Note: the PDK is modified. The flow below ran on ASAP7 with modified .lib files, in which the cells' delays, pin capacitances and power were randomly rescaled. The results are therefore not those of the original ASAP7. The other PDK files (.lef, .gds, wire RC) are unchanged.

File: src/rtl/reg_pipe_pkg.sv
// reg_pipe_pkg: shared constants and width helper for the handshaked register pipe
package reg_pipe_pkg;
  localparam int DEF_WIDTH = 8;
  localparam int DEF_DEPTH = 3;
  function automatic int cnt_w(input int d);
    return $clog2(d + 1);
  endfunction
endpackage

File: src/rtl/reg_pipe_hs_if.sv
// reg_pipe_hs_if: valid/ready upstream and downstream bus of the register pipe
interface reg_pipe_hs_if #(parameter int WIDTH = 8);
  logic [WIDTH-1:0] in_data;
  logic             in_valid;
  logic             in_ready;
  logic [WIDTH-1:0] out_data;
  logic             out_valid;
  logic             out_ready;
  modport slave (input in_data, in_valid, out_ready, output in_ready, out_data, out_valid);
  modport master (output in_data, in_valid, out_ready, input in_ready, out_data, out_valid);
endinterface

File: src/rtl/reg_pipe_stage.sv
// reg_pipe_stage: one bubble-collapsing handshaked register stage
module reg_pipe_stage #(
  parameter int               WIDTH     = 8,
  parameter logic [WIDTH-1:0] RESET_VAL = '0
) (
  input  logic             clock,
  input  logic             reset,
  input  logic             clr,
  input  logic             i_prev_valid,
  input  logic [WIDTH-1:0] i_prev_data,
  input  logic             i_next_acc,
  output logic             o_valid,
  output logic [WIDTH-1:0] o_data,
  output logic             o_acc
);
  logic             r_valid;
  logic [WIDTH-1:0] r_data;
  assign o_acc   = ~r_valid | i_next_acc;
  assign o_valid = r_valid;
  assign o_data  = r_data;
  // valid follows the upstream stage whenever this stage can accept; flush empties it
  always_ff @(posedge clock or negedge reset)
    if (!reset) r_valid <= 1'b0;
    else if (clr) r_valid <= 1'b0;
    else if (o_acc) r_valid <= i_prev_valid;
  // data loads only from a valid source, so an empty upstream never overwrites it
  always_ff @(posedge clock or negedge reset)
    if (!reset) r_data <= RESET_VAL;
    else if (!clr && o_acc && i_prev_valid) r_data <= i_prev_data;
endmodule

File: src/rtl/reg_pipe_hs.sv
// reg_pipe_hs: DEPTH-stage valid/ready register pipeline with flush and occupancy count
module reg_pipe_hs
  import reg_pipe_pkg::*;
#(
  parameter int               WIDTH     = DEF_WIDTH,
  parameter int               DEPTH     = DEF_DEPTH,
  parameter logic [WIDTH-1:0] RESET_VAL = '0
) (
  input  logic                       clock,
  input  logic                       reset,
  input  logic                       clr,
  reg_pipe_hs_if.slave               bus,
  output logic [cnt_w(DEPTH)-1:0]    count
);
  localparam int CW = cnt_w(DEPTH);
  logic             w_valid [DEPTH+1];
  logic             w_acc   [DEPTH+1];
  logic [WIDTH-1:0] w_data  [DEPTH+1];
  logic             w_out_xfer;
  logic [CW-1:0]    r_count;
  assign bus.in_ready  = w_acc[0] & ~clr;
  assign w_valid[0]    = bus.in_valid & bus.in_ready;
  assign w_data[0]     = bus.in_data;
  assign w_acc[DEPTH]  = bus.out_ready;
  assign bus.out_valid = w_valid[DEPTH];
  assign bus.out_data  = w_data[DEPTH];
  assign w_out_xfer    = w_valid[DEPTH] & bus.out_ready;
  assign count         = r_count;
  for (genvar i = 0; i < DEPTH; i++) begin : g_stage
    reg_pipe_stage #(.WIDTH(WIDTH), .RESET_VAL(RESET_VAL)) u_stage (
      .clock        (clock),
      .reset        (reset),
      .clr          (clr),
      .i_prev_valid (w_valid[i]),
      .i_prev_data  (w_data[i]),
      .i_next_acc   (w_acc[i+1]),
      .o_valid      (w_valid[i+1]),
      .o_data       (w_data[i+1]),
      .o_acc        (w_acc[i])
    );
  end
  // occupancy tracks input minus output transfers and empties on flush
  always_ff @(posedge clock or negedge reset)
    if (!reset) r_count <= '0;
    else r_count <= clr ? '0 : r_count + CW'(w_valid[0]) - CW'(w_out_xfer);
endmodule
File: src/flat_wrapper.sv
// flat-port wrapper written by rule: the top's interface ports become plain ports
module reg_pipe_hs_flat import reg_pipe_pkg::*;
#(
  parameter int               WIDTH     = DEF_WIDTH,
  parameter int               DEPTH     = DEF_DEPTH,
  parameter logic [WIDTH-1:0] RESET_VAL = '0
)
  (clock, reset, clr, count, bus_in_data, bus_in_valid, bus_out_ready, bus_in_ready, bus_out_data, bus_out_valid);
  reg_pipe_hs_if #(.WIDTH(WIDTH)) bus_i ();
  input  logic clock;
  input  logic reset;
  input  logic clr;
  output logic [cnt_w(DEPTH)-1:0] count;
  input wire logic [$bits(bus_i.in_data)-1:0] bus_in_data;
  input wire logic [$bits(bus_i.in_valid)-1:0] bus_in_valid;
  input wire logic [$bits(bus_i.out_ready)-1:0] bus_out_ready;
  output wire logic [$bits(bus_i.in_ready)-1:0] bus_in_ready;
  output wire logic [$bits(bus_i.out_data)-1:0] bus_out_data;
  output wire logic [$bits(bus_i.out_valid)-1:0] bus_out_valid;
  assign bus_i.in_data = bus_in_data;
  assign bus_i.in_valid = bus_in_valid;
  assign bus_i.out_ready = bus_out_ready;
  assign bus_in_ready = bus_i.in_ready;
  assign bus_out_data = bus_i.out_data;
  assign bus_out_valid = bus_i.out_valid;
  reg_pipe_hs #(.WIDTH(WIDTH), .DEPTH(DEPTH), .RESET_VAL(RESET_VAL)) u_core (.clock(clock), .reset(reset), .clr(clr), .bus(bus_i), .count(count));
endmodule
File: config.mk
export PLATFORM = asap7
export DESIGN_NAME = reg_pipe_hs_flat
export DESIGN_NICKNAME = d
export VERILOG_FILES = /design/src/rtl/reg_pipe_pkg.sv /design/src/rtl/reg_pipe_hs_if.sv /design/src/rtl/reg_pipe_stage.sv /design/src/rtl/reg_pipe_hs.sv /design/src/flat_wrapper.sv
export SDC_FILE = /design/constraint.sdc
export NUM_CORES = 1
export LEC_CHECK = 0
export BC_NLDM_LIB_FILES = /design/modified/asap7sc7p5t_AO_RVT_FF_nldm_211120.lib /design/modified/asap7sc7p5t_INVBUF_RVT_FF_nldm_220122.lib /design/modified/asap7sc7p5t_OA_RVT_FF_nldm_211120.lib /design/modified/asap7sc7p5t_SIMPLE_RVT_FF_nldm_211120.lib /design/modified/asap7sc7p5t_SEQ_RVT_FF_nldm_220123.lib
export BUFFER_PORTS_ARGS = -buffer_cell BUFx2_ASAP7_75t_R
export CAP_MARGIN = 10
export CORE_ASPECT_RATIO = 0.6
export CORE_MARGIN = 1.5
export CORE_UTILIZATION = 61
export CORNER = BC
export CTS_CLUSTER_DIAMETER = 10
export DETAILED_ROUTE_END_ITERATION = 12
export PLACE_DENSITY_LB_ADDON = 0.3
export SKIP_LAST_GASP = 1
export SYNTH_ARGS = -nofsm -noshare
export SYNTH_HDL_FRONTEND = slang
export SYNTH_HIERARCHICAL = 1
export SYNTH_MINIMUM_KEEP_SIZE = 0
export SYNTH_SLANG_ARGS = --single-unit
File: constraint.sdc
# times in ps, capacitances in fF
create_clock -name clock -period 510 [get_ports clock]
set_clock_uncertainty 5 [all_clocks]
set_input_delay 102 -clock clock [delete_from_list [all_inputs] [get_ports clock]]
set_output_delay 102 -clock clock [all_outputs]
set_load 1 [all_outputs]
File: asap7_excerpts/config.mk
# From asap7/config.mk (excerpt)
# A value set with ?= is a default, which the design's own settings replace.
export DONT_USE_CELLS          = *x1p*_ASAP7* *xp*_ASAP7*
export DONT_USE_CELLS          += SDF* ICG*
export IO_PLACER_H             ?= M4
export IO_PLACER_V             ?= M5
export MIN_ROUTING_LAYER       ?= M2
export MIN_CLK_ROUTING_LAYER   ?= M4
export MAX_ROUTING_LAYER       ?= M7
File: asap7_excerpts/tech.lef
# From asap7/lef/asap7_tech_1x_201209.lef (excerpt)
LAYER M1
  TYPE ROUTING ;
  DIRECTION VERTICAL ;
  PITCH 0.036 ;
  WIDTH 0.018 ;
END M1
LAYER M2
  TYPE ROUTING ;
  DIRECTION HORIZONTAL ;
  WIDTH 0.018 ;
  PITCH 0.045 0.036 ;
END M2
LAYER M3
  TYPE ROUTING ;
  DIRECTION VERTICAL ;
  PITCH 0.036 ;
  WIDTH 0.018 ;
END M3
LAYER M4
  TYPE ROUTING ;
  DIRECTION HORIZONTAL ;
  PITCH 0.048 ;
  WIDTH 0.024 ;
END M4
LAYER M5
  TYPE ROUTING ;
  DIRECTION VERTICAL ;
  PITCH 0.048 ;
  WIDTH 0.024 ;
END M5
LAYER M6
  TYPE ROUTING ;
  DIRECTION HORIZONTAL ;
  PITCH 0.064 ;
  WIDTH 0.032 ;
END M6
LAYER M7
  TYPE ROUTING ;
  DIRECTION VERTICAL ;
  PITCH 0.064 ;
  WIDTH 0.032 ;
  TYPE ROUTING ;
  DIRECTION VERTICAL ;
END M7
# From asap7/lef/asap7sc7p5t_28_R_1x_220121a.lef (excerpt)
SITE asap7sc7p5t
  CLASS CORE ;
  SIZE 0.054 BY 0.270 ;
END asap7sc7p5t
File: asap7_excerpts/setRC.tcl
# From asap7/setRC.tcl (excerpt)
# Resistance in kohm and capacitance in fF, per um of wire. Final timing uses extracted values instead.
set_layer_rc -layer M2 -resistance 4.62311E-02 -capacitance 1.84542E-01
set_layer_rc -layer M3 -resistance 3.63251E-02 -capacitance 1.53955E-01
set_layer_rc -layer M4 -resistance 2.03083E-02 -capacitance 1.89434E-01
set_layer_rc -layer M5 -resistance 1.93005E-02 -capacitance 1.71593E-01
set_layer_rc -layer M6 -resistance 1.18619E-02 -capacitance 1.76146E-01
set_layer_rc -layer M7 -resistance 1.25311E-02 -capacitance 1.47030E-01
set_wire_rc -signal -resistance 3.23151E-02 -capacitance 1.73323E-01
set_wire_rc -clock -resistance 5.13971E-02 -capacitance 1.44549E-01
File: asap7_excerpts/modified/cells.lib
/* Modified .lib (not the original ASAP7 values) */
/* An excerpt, not the whole library; the values are the modified ones that the flow read. Cells:
   for some kinds of gate, the type with the most total area after synthesis. It also covers part of
   the worst setup path after layout. Some of that path's arcs have their delay table, with only the
   index points near the path's slews and loads. Further tables are examples, with their first few
   index points only. All files have the units and conditions of the first. Everything else is left
   out. */
/* /design/modified/asap7sc7p5t_AO_RVT_FF_nldm_211120.lib (modified) */
library (asap7sc7p5t_AO_RVT_FF_nldm_211120) {
  delay_model : table_lookup;
  capacitive_load_unit (1,ff);
  leakage_power_unit : "1pW";
  time_unit : "1ps";
  voltage_unit : "1V";
  nom_voltage : 0.77;
  lu_table_template (delay_template_7x7_x1) {
    variable_1 : input_net_transition;
    variable_2 : total_output_net_capacitance;
  }
  power_lut_template (power_template_7x7_x1) {
    variable_1 : input_transition_time;
    variable_2 : total_output_net_capacitance;
  }
  cell (AO21x2_ASAP7_75t_R) {
    area : 0.10206;
    leakage_power () {
      value : 141.509;
    }
    pin (Y) {
      direction : output;
      function : "(A1 * A2) + (B)";
      timing () {
        related_pin : "A1";
        timing_sense : positive_unate;
        timing_type : combinational;
        cell_rise (delay_template_7x7_x1) {
          index_1 ("5, 10");
          index_2 ("1.44, 2.88");
          values ( \
            "16.9283, 19.7884", \
            "17.9752, 20.8348" \
          );
        }
      }
      internal_power () {
        related_pin : "B";
        when : "(!A1 * !A2)";
        rise_power (power_template_7x7_x1) {
          index_1 ("5, 10, 20");
          index_2 ("1.44, 2.88");
          values ( \
            "0.199612, 0.209606", \
            "0.1895, 0.197182", \
            "0.191096, 0.193666" \
          );
        }
      }
    }
    pin (A1) {
      direction : input;
      capacitance : 0.52669;
      rise_capacitance : 0.52669;
      fall_capacitance : 0.520971;
    }
    pin (A2) {
      direction : input;
      capacitance : 0.540224;
      rise_capacitance : 0.54016;
      fall_capacitance : 0.540224;
    }
    pin (B) {
      direction : input;
      capacitance : 0.540439;
      rise_capacitance : 0.534324;
      fall_capacitance : 0.540439;
    }
  }
}
/* /design/modified/asap7sc7p5t_INVBUF_RVT_FF_nldm_220122.lib (modified) */
library (asap7sc7p5t_INVBUF_RVT_FF_nldm_211120) {
  lu_table_template (delay_template_7x7_x1) {
    variable_1 : input_net_transition;
    variable_2 : total_output_net_capacitance;
  }
  cell (BUFx12f_ASAP7_75t_R) {
    area : 0.26244;
    leakage_power () {
      value : 375.739;
    }
    pin (Y) {
      direction : output;
      function : "A";
    }
    pin (A) {
      direction : input;
      capacitance : 2.96599;
      rise_capacitance : 2.96599;
      fall_capacitance : 2.96048;
    }
  }
  cell (BUFx2_ASAP7_75t_R) {
    area : 0.0729;
    pin (Y) {
      direction : output;
      function : "A";
      timing () {
        related_pin : "A";
        timing_sense : positive_unate;
        timing_type : combinational;
        cell_fall (delay_template_7x7_x1) {
          index_1 ("5, 10");
          index_2 ("1.44, 2.88, 5.76");
          values ( \
            "19.5568, 22.784, 28.3547", \
            "21.9482, 25.1778, 30.7057" \
          );
        }
      }
    }
    pin (A) {
      direction : input;
      capacitance : 0.657828;
      rise_capacitance : 0.657828;
      fall_capacitance : 0.657445;
    }
  }
  cell (INVx1_ASAP7_75t_R) {
    area : 0.04374;
    leakage_power () {
      value : 30.3331;
    }
    pin (Y) {
      direction : output;
      function : "!A";
      timing () {
        related_pin : "A";
        timing_sense : negative_unate;
        timing_type : combinational;
        cell_rise (delay_template_7x7_x1) {
          index_1 ("5, 10");
          index_2 ("0.72, 1.44");
          values ( \
            "9.42095, 13.0031", \
            "12.1019, 16.0535" \
          );
        }
      }
    }
    pin (A) {
      direction : input;
      capacitance : 0.69739;
      rise_capacitance : 0.697352;
      fall_capacitance : 0.69739;
    }
  }
}
/* /design/modified/asap7sc7p5t_OA_RVT_FF_nldm_211120.lib (modified) */
library (asap7sc7p5t_OA_RVT_FF_nldm_211120) {
  lu_table_template (delay_template_7x7_x1) {
    variable_1 : input_net_transition;
    variable_2 : total_output_net_capacitance;
  }
  cell (OAI21x1_ASAP7_75t_R) {
    area : 0.11664;
    leakage_power () {
      value : 69.5967;
    }
    pin (Y) {
      direction : output;
      function : "(!A1 * !A2) + (!B)";
      timing () {
        related_pin : "A1";
        timing_sense : negative_unate;
        timing_type : combinational;
        cell_rise (delay_template_7x7_x1) {
          index_1 ("5, 10, 20");
          index_2 ("0.72, 1.44");
          values ( \
            "8.0053, 10.017", \
            "9.586, 11.5662", \
            "12.224, 14.6732" \
          );
        }
      }
    }
    pin (A1) {
      direction : input;
      capacitance : 1.31356;
      rise_capacitance : 1.31356;
      fall_capacitance : 1.29842;
    }
    pin (A2) {
      direction : input;
      capacitance : 1.14366;
      rise_capacitance : 1.14227;
      fall_capacitance : 1.14366;
    }
    pin (B) {
      direction : input;
      capacitance : 1.46162;
      rise_capacitance : 1.46097;
      fall_capacitance : 1.46162;
    }
  }
}
/* /design/modified/asap7sc7p5t_SIMPLE_RVT_FF_nldm_211120.lib (modified) */
library (asap7sc7p5t_SIMPLE_RVT_FF_nldm_250407) {
  lu_table_template (delay_template_7x7) {
    variable_1 : input_net_transition;
    variable_2 : total_output_net_capacitance;
  }
  power_lut_template (power_template_7x7) {
    variable_1 : input_transition_time;
    variable_2 : total_output_net_capacitance;
  }
  cell (AND2x2_ASAP7_75t_R) {
    area : 0.08748;
    pin (Y) {
      direction : output;
      function : "(A * B)";
      timing () {
        related_pin : "B";
        timing_sense : positive_unate;
        timing_type : combinational;
        cell_fall (delay_template_7x7) {
          index_1 ("20, 40");
          index_2 ("1.44, 2.88, 5.76");
          values ( \
            "24.5882, 27.507, 32.5383", \
            "30.8893, 33.9927, 39.1511" \
          );
        }
      }
    }
    pin (A) {
      direction : input;
      capacitance : 0.678632;
      rise_capacitance : 0.678632;
      fall_capacitance : 0.665083;
    }
    pin (B) {
      direction : input;
      capacitance : 0.692413;
      rise_capacitance : 0.691367;
      fall_capacitance : 0.692413;
    }
  }
  cell (AND4x1_ASAP7_75t_R) {
    area : 0.10206;
    cell_leakage_power : 52.3301;
    leakage_power () {
      value : 52.3301;
    }
    pin (Y) {
      direction : output;
      function : "(A * B * C * D)";
      internal_power () {
        related_pin : "D";
        rise_power (power_template_7x7) {
          index_1 ("5, 10, 20");
          index_2 ("0.72, 1.44, 2.88");
          values ( \
            "0.365554, 0.372479, 0.383904", \
            "0.356159, 0.362951, 0.373915", \
            "0.346191, 0.352057, 0.362011" \
          );
        }
      }
    }
    pin (A) {
      direction : input;
      capacitance : 0.789108;
      rise_capacitance : 0.787666;
      fall_capacitance : 0.789108;
    }
    pin (B) {
      direction : input;
      capacitance : 0.736631;
      rise_capacitance : 0.736631;
      fall_capacitance : 0.723979;
    }
    pin (C) {
      direction : input;
      capacitance : 0.734533;
      rise_capacitance : 0.734533;
      fall_capacitance : 0.720758;
    }
    pin (D) {
      direction : input;
      capacitance : 0.756067;
      rise_capacitance : 0.756067;
      fall_capacitance : 0.741418;
    }
  }
  cell (NAND3x2_ASAP7_75t_R) {
    area : 0.2916;
    cell_leakage_power : 192.126;
    leakage_power () {
      value : 192.126;
    }
    pin (Y) {
      direction : output;
      function : "(!A) + (!B) + (!C)";
      timing () {
        related_pin : "A";
        timing_sense : negative_unate;
        timing_type : combinational;
        cell_rise (delay_template_7x7) {
          index_1 ("5, 10");
          index_2 ("1.44, 2.88, 5.76");
          values ( \
            "9.53568, 12.354, 17.6607", \
            "11.5905, 14.3594, 19.6907" \
          );
        }
      }
    }
    pin (A) {
      direction : input;
      capacitance : 3.35368;
      rise_capacitance : 3.34191;
      fall_capacitance : 3.35368;
    }
    pin (B) {
      direction : input;
      capacitance : 3.27229;
      rise_capacitance : 3.27229;
      fall_capacitance : 3.16816;
    }
    pin (C) {
      direction : input;
      capacitance : 3.03607;
      rise_capacitance : 3.03607;
      fall_capacitance : 2.92323;
    }
  }
  cell (OR2x6_ASAP7_75t_R) {
    area : 0.17496;
    cell_leakage_power : 199.364;
    leakage_power () {
      value : 199.364;
    }
    pin (Y) {
      direction : output;
      function : "(A) + (B)";
      timing () {
        related_pin : "B";
        timing_sense : positive_unate;
        timing_type : combinational;
        cell_fall (delay_template_7x7) {
          index_1 ("10, 20, 40");
          index_2 ("11.52, 23.04");
          values ( \
            "32.1035, 39.1956", \
            "35.0871, 42.1831", \
            "40.1823, 47.3627" \
          );
        }
      }
    }
    pin (A) {
      direction : input;
      capacitance : 1.29103;
      rise_capacitance : 1.29103;
      fall_capacitance : 1.28998;
    }
    pin (B) {
      direction : input;
      capacitance : 1.28552;
      rise_capacitance : 1.25671;
      fall_capacitance : 1.28552;
    }
  }
  cell (TIEHIx1_ASAP7_75t_R) {
    area : 0.04374;
    cell_leakage_power : 1.04646;
    leakage_power () {
      value : 1.04646;
    }
    pin (H) {
      direction : output;
      function : "1";
    }
  }
  cell (XNOR2x1_ASAP7_75t_R) {
    area : 0.17496;
    cell_leakage_power : 187.282;
    leakage_power () {
      value : 187.282;
    }
    pin (Y) {
      direction : output;
      function : "(A * B) + (!A * !B)";
      timing () {
        related_pin : "A";
        timing_sense : non_unate;
        timing_type : combinational;
        cell_rise (delay_template_7x7) {
          index_1 ("5, 10, 20");
          index_2 ("0.72, 1.44, 2.88");
          values ( \
            "10.8236, 13.7156, 19.2732", \
            "13.1131, 15.9506, 21.5036", \
            "16.7281, 20.2458, 26.1794" \
          );
        }
      }
    }
    pin (A) {
      direction : input;
      capacitance : 1.83253;
      rise_capacitance : 1.78387;
      fall_capacitance : 1.83253;
    }
    pin (B) {
      direction : input;
      capacitance : 1.85217;
      rise_capacitance : 1.8366;
      fall_capacitance : 1.85217;
    }
  }
}
/* /design/modified/asap7sc7p5t_SEQ_RVT_FF_nldm_220123.lib (modified) */
library (asap7sc7p5t_SEQ_RVT_FF_nldm_220123) {
  lu_table_template (delay_template_7x7) {
    variable_1 : input_net_transition;
    variable_2 : total_output_net_capacitance;
  }
  power_lut_template (passive_power_template_7x1) {
    variable_1 : input_transition_time;
  }
  cell (DFFASRHQNx1_ASAP7_75t_R) {
    area : 0.37908;
    leakage_power () {
      value : 223.085;
    }
    pin (QN) {
      direction : output;
      function : "IQN";
      timing () {
        related_pin : "CLK";
        timing_sense : non_unate;
        timing_type : rising_edge;
        cell_rise (delay_template_7x7) {
          index_1 ("5, 10");
          index_2 ("0.72, 1.44, 2.88");
          values ( \
            "38.7911, 42.4996, 48.6207", \
            "40.382, 44.1011, 50.2251" \
          );
        }
      }
    }
    pin (CLK) {
      direction : input;
      capacitance : 0.583656;
      rise_capacitance : 0.583656;
      fall_capacitance : 0.583431;
      internal_power () {
        when : "(!D * !RESETN * !SETN * !QN)";
        rise_power (passive_power_template_7x1) {
          index_1 ("5, 10, 20");
          values ( \
            "0.304395, 0.299991, 0.295725" \
          );
        }
      }
    }
    pin (D) {
      direction : input;
      capacitance : 0.723178;
      rise_capacitance : 0.723178;
      fall_capacitance : 0.719793;
    }
    pin (RESETN) {
      direction : input;
      capacitance : 0.931374;
      rise_capacitance : 0.931374;
      fall_capacitance : 0.928351;
    }
    pin (SETN) {
      direction : input;
      capacitance : 1.35077;
      rise_capacitance : 1.34805;
      fall_capacitance : 1.35077;
    }
    ff (IQN,IQNN) {
      clear : "!SETN";
      clocked_on : "CLK";
      next_state : "!D";
      preset : "!RESETN";
    }
  }
}
# results with the modified .lib
Cells and area after synthesis, for the excerpt's cell types
Instances and area
  DFFASRHQNx1: count 29, area 10.993 um2
  AO21x2: count 24, area 2.449 um2
  AND4x1: count 21, area 2.143 um2
  INVx1: count 32, area 1.400 um2
  NAND3x2: count 3, area 0.875 um2
  BUFx12f: count 3, area 0.787 um2
  OR2x6: count 3, area 0.525 um2
  XNOR2x1: count 2, area 0.350 um2
  TIEHIx1: count 4, area 0.175 um2
  OAI21x1: count 1, area 0.117 um2
  AND2x2: count 1, area 0.087 um2
  types not in the excerpt (9): count 21, area 2.231 um2
  total: count 144, area 22.132 um2

Worst setup path after layout, arc by arc
With extracted wires. A load is pins plus wire; the timer also models wire resistance, so a delay can differ from the table's value at that load.
Launch
  path kind: input port to output port
  input arrival: 102.0 ps
Arcs
  BUFx2: arc A -> Y, transitions fall -> fall, input wire delay 0.1 ps, slew at the input 0.2 ps, load 4.95 fF, cell delay 24.3 ps
  OR2x6: arc B -> Y, transitions fall -> fall, input wire delay 0.4 ps, slew at the input 23.6 ps, load 12.48 fF, cell delay 35.8 ps
  OR2x6: arc B -> Y, transitions fall -> fall, input wire delay 2.3 ps, slew at the input 23.8 ps, load 12.18 fF, cell delay 36.1 ps
  OR2x6: arc B -> Y, transitions fall -> fall, input wire delay 0.8 ps, slew at the input 22.1 ps, load 16.04 fF, cell delay 37.2 ps
  AND2x2: arc B -> Y, transitions fall -> fall, input wire delay 1.0 ps, slew at the input 27.9 ps, load 0.71 fF, cell delay 25.5 ps
  BUFx2: arc A -> Y, transitions fall -> fall, input wire delay 0.1 ps, slew at the input 9.1 ps, load 1.18 fF, cell delay 20.9 ps
At the end point
  arrival time: 286.5 ps
  data required time: 403.0 ps
  path slack: 116.5 ps

# results with the modified .lib
==> run summary <==
most common cell after layout, fill and taps aside -> INVx1
min-delay src -> u_core/count[1]$_DFF_PN0_
Filler cells -> 163
Die H -> 7.67 microns
Nets -> 207
Final ANT Viol Nets -> 0
Post-Route Utilization -> 77.0%
GPL Wtd Cong -> 0.518
total number of vias -> 1424
Ant. Diodes -> 0
Levels on crit path -> 6
Final Cycle Share -> 77.2%
Warnings, synthesis -> 36
RSZ-0062 raised after global routing -> no
DP Cell Count -> 219
fin cells -> 227
via count of the first global-routing pass -> 1362
Hold WC Path Type -> reg -> reg
Netlist cell types -> 20
Gate Count Post-Synth -> 144
row count -> 16
R2R setup slack -> 193 ps
endpoint class of the critical path -> output port
GRT overflow -> 0
most used routing layer -> M2
Peak Freq -> 2.54 GHz
fin crit period -> 394 ps
Worst EP required -> 403 ps
Rel. slew slack -> 53.5%
M3 Use GR -> 11.1%
Clock Tree Buf Depth -> 2
WL final -> 362 microns
hpwl dp -> 268 microns
outcome -> finished, final reports clean
Avg Cell Area, Syn -> 0.154 sq um
worst setup path class -> in -> out
maxcap violations -> 0
chip width -> 10.8 microns
CTS Root Cell -> BUFx2
CTS tree -> built
DRC -> 0
num ports -> 25
setup_tns -> 0 ps
Worst R2R End -> u_core/g_stage[0].u_stage/o_data[4]$_DFFE_PN0P_
starting DRC count in detailed routing -> 9
later-pin clock latency in the skew report -> 57 ps
placed standard-cell area -> 24.9 sq um
M2 GRT Util -> 12.9%
Crit-path slowest cell -> OR2x6
Wirelength per Cell -> 1.59 microns
Worst-path clk slew -> 33 ps
Netlist Area Pre-Place -> 22.1 sq um
cts bufs inserted -> 5
RR Startpoint -> u_core/g_stage[2].u_stage/o_valid$_DFFE_PN0P_
setup bufs post-CTS -> 0
# port buffers -> 24
most frequent cells in the layout -> INVx1, BUFx2, DFFASRHQNx1, TIEHIx1, AO21x2
WP buf/inv -> 2
post-synthesis sequential area ratio -> 49.7%
gr usage total -> 5.92%
reg2reg path depth -> 6
final setup vio count -> 0
CP startpoint kind -> primary input
Critical Path Fanout Max -> 14
share of layout cells above drive strength 1 -> 38.5%
M4 Resource Use GR -> 2.80%
post-cts sizing count -> 0
critical path's top delay family -> simple AND/OR/NAND/NOR gates
worst endpoint data arrival time -> 287 ps
CP max stage delay -> 37 ps
Hold Vio Cnt, Final -> 0
largest net degree at the start of global routing -> 30
worst setup path start -> bus_out_ready
Area Growth Syn to Fin -> 16.1%
Die ar. -> 82.6 sq um
Worst Setup EP -> bus_in_ready
CTS H-tree depth -> 2
post-route cell area -> 25.7 sq um
first-pass GRT wire length -> 614 microns
CTS sink cnt -> 29
VDD IR max -> 0.00207 V
hold buffers post-CTS -> 0
crit path cell chain -> BUFx2 > OR2x6 > OR2x6 > OR2x6 > AND2x2 > BUFx2
TritonRoute pass-1 iters -> 2
Pleak -> 12.0 nW
Slew @ Worst Pin -> 149 ps
Starting Density -> 66.3%
power density relative to cell area -> 8730 mW/mm^2
Max Slew Vio Count -> 0
Yosys reg bits -> 29
Core Box Area -> 33.4 sq um
cell mode on critical path -> OR2x6
vias per cell -> 6.27
Tot Pwr -> 224 uW
[cell families (layout without fill, tap and decap cells)]
| logic type | after synthesis | count (layout) | share of synthesized area (%) |
|---|---|---|---|
| AND/OR/NAND/NOR | 38 | 38 | 21.8 |
| other | 4 | 29 | 0.791 |
| buffers and inverters | 42 | 68 | 12.5 |
| AO/OA/AOI/OAI | 29 | 29 | 13.7 |
| flip-flops | 29 | 29 | 49.7 |
| XOR/XNOR | 2 | 2 | 1.58 |
[worst register-to-register path, stage by stage, from the launching register on]
cell	delay, ps
DFFASRHQNx1	54
OR2x6	38
OR2x6	38
OR2x6	38
AND3x1	54
NAND3x2	50
AO21x2	27
[stage by stage]
stage	worst slack [ps]	hold WS (ps)
5_1_grt	114	48.4
6_report	116	46.4
2_1_floorplan	133	43.5
3_5_place_dp	119	46.1
3_3_place_gp	119	45.5
4_1_cts	118	46.0
[report_power, final]
| group | leakage [nW] | internal (mW) | switching, mW | total [mW] |
|---|---|---|---|---|
| Combinational | 7.82 | 0.0298 | 0.0288 | 0.0587 |
| Sequential | 3.69 | 0.0775 | 0.00527 | 0.0827 |
| Clock | 0.446 | 0.0492 | 0.0337 | 0.0828 |
[per-layer routing]
layer  part of all wire, %  routed length (microns)  up-vias
M1                       -                        -      535
M2                      36                      130      767
M3                      47                      170      102
M4                      12                       44       20
M5                     4.7                       17        0
M6                       0                        0        0
M7                       0                        0        -
[cell usage after synthesis]
library cell  number  share of area (%)
AND2x2             1               0.40
AND2x4             1               0.66
AND3x1             1               0.40
AND4x1            21                9.7
AND4x2             5                2.6
AO21x2            24                 11
AOI21x1            4                2.1
BUFx12f            3                3.6
BUFx3              3                1.2
DFFASRHQNx1       29                 50
INVx1             32                6.3
INVx3              3               0.99
INVx4              1               0.40
NAND2x2            2                1.3
NAND3x2            3                4.0
OAI21x1            1               0.53
OR2x6              3                2.4
OR3x1              1               0.40
TIEHIx1            4               0.79
XNOR2x1            2                1.6
[worst min path at each step]
stage,end,slack (ps),depth (start not counted)
after floorplan,u_core/count[1]$_DFF_PN0_,44,2
after global placement,u_core/count[1]$_DFF_PN0_,45,2
after detailed placement,u_core/count[1]$_DFF_PN0_,46,2
after CTS,u_core/count[1]$_DFF_PN0_,46,2
after global routing,u_core/count[1]$_DFF_PN0_,48,2
final,u_core/count[1]$_DFF_PN0_,46,2
[layout make-up]
| cell class | count | area (sq um) | share of cell area [%] |
|---|---|---|---|
| Clock buffer | 8 | 0.831 | 3.23 |
| Inverter | 36 | 1.71 | 6.64 |
| Multi-Input combinational cell | 69 | 8.21 | 32.0 |
| Sequential cell | 29 | 11.0 | 42.8 |
| Tap cell | 32 | 0.933 | 3.63 |
| Tie cell | 29 | 1.27 | 4.94 |
| Timing Repair Buffer | 24 | 1.75 | 6.81 |
[flip-flops by register name (all words and copies together) (netlist names)]
name / cells
u_core/g_stage.u_stage/o_data: 24
u_core/g_stage.u_stage/o_valid: 3
u_core/count: 2
(Power assumes the default switching activity.)
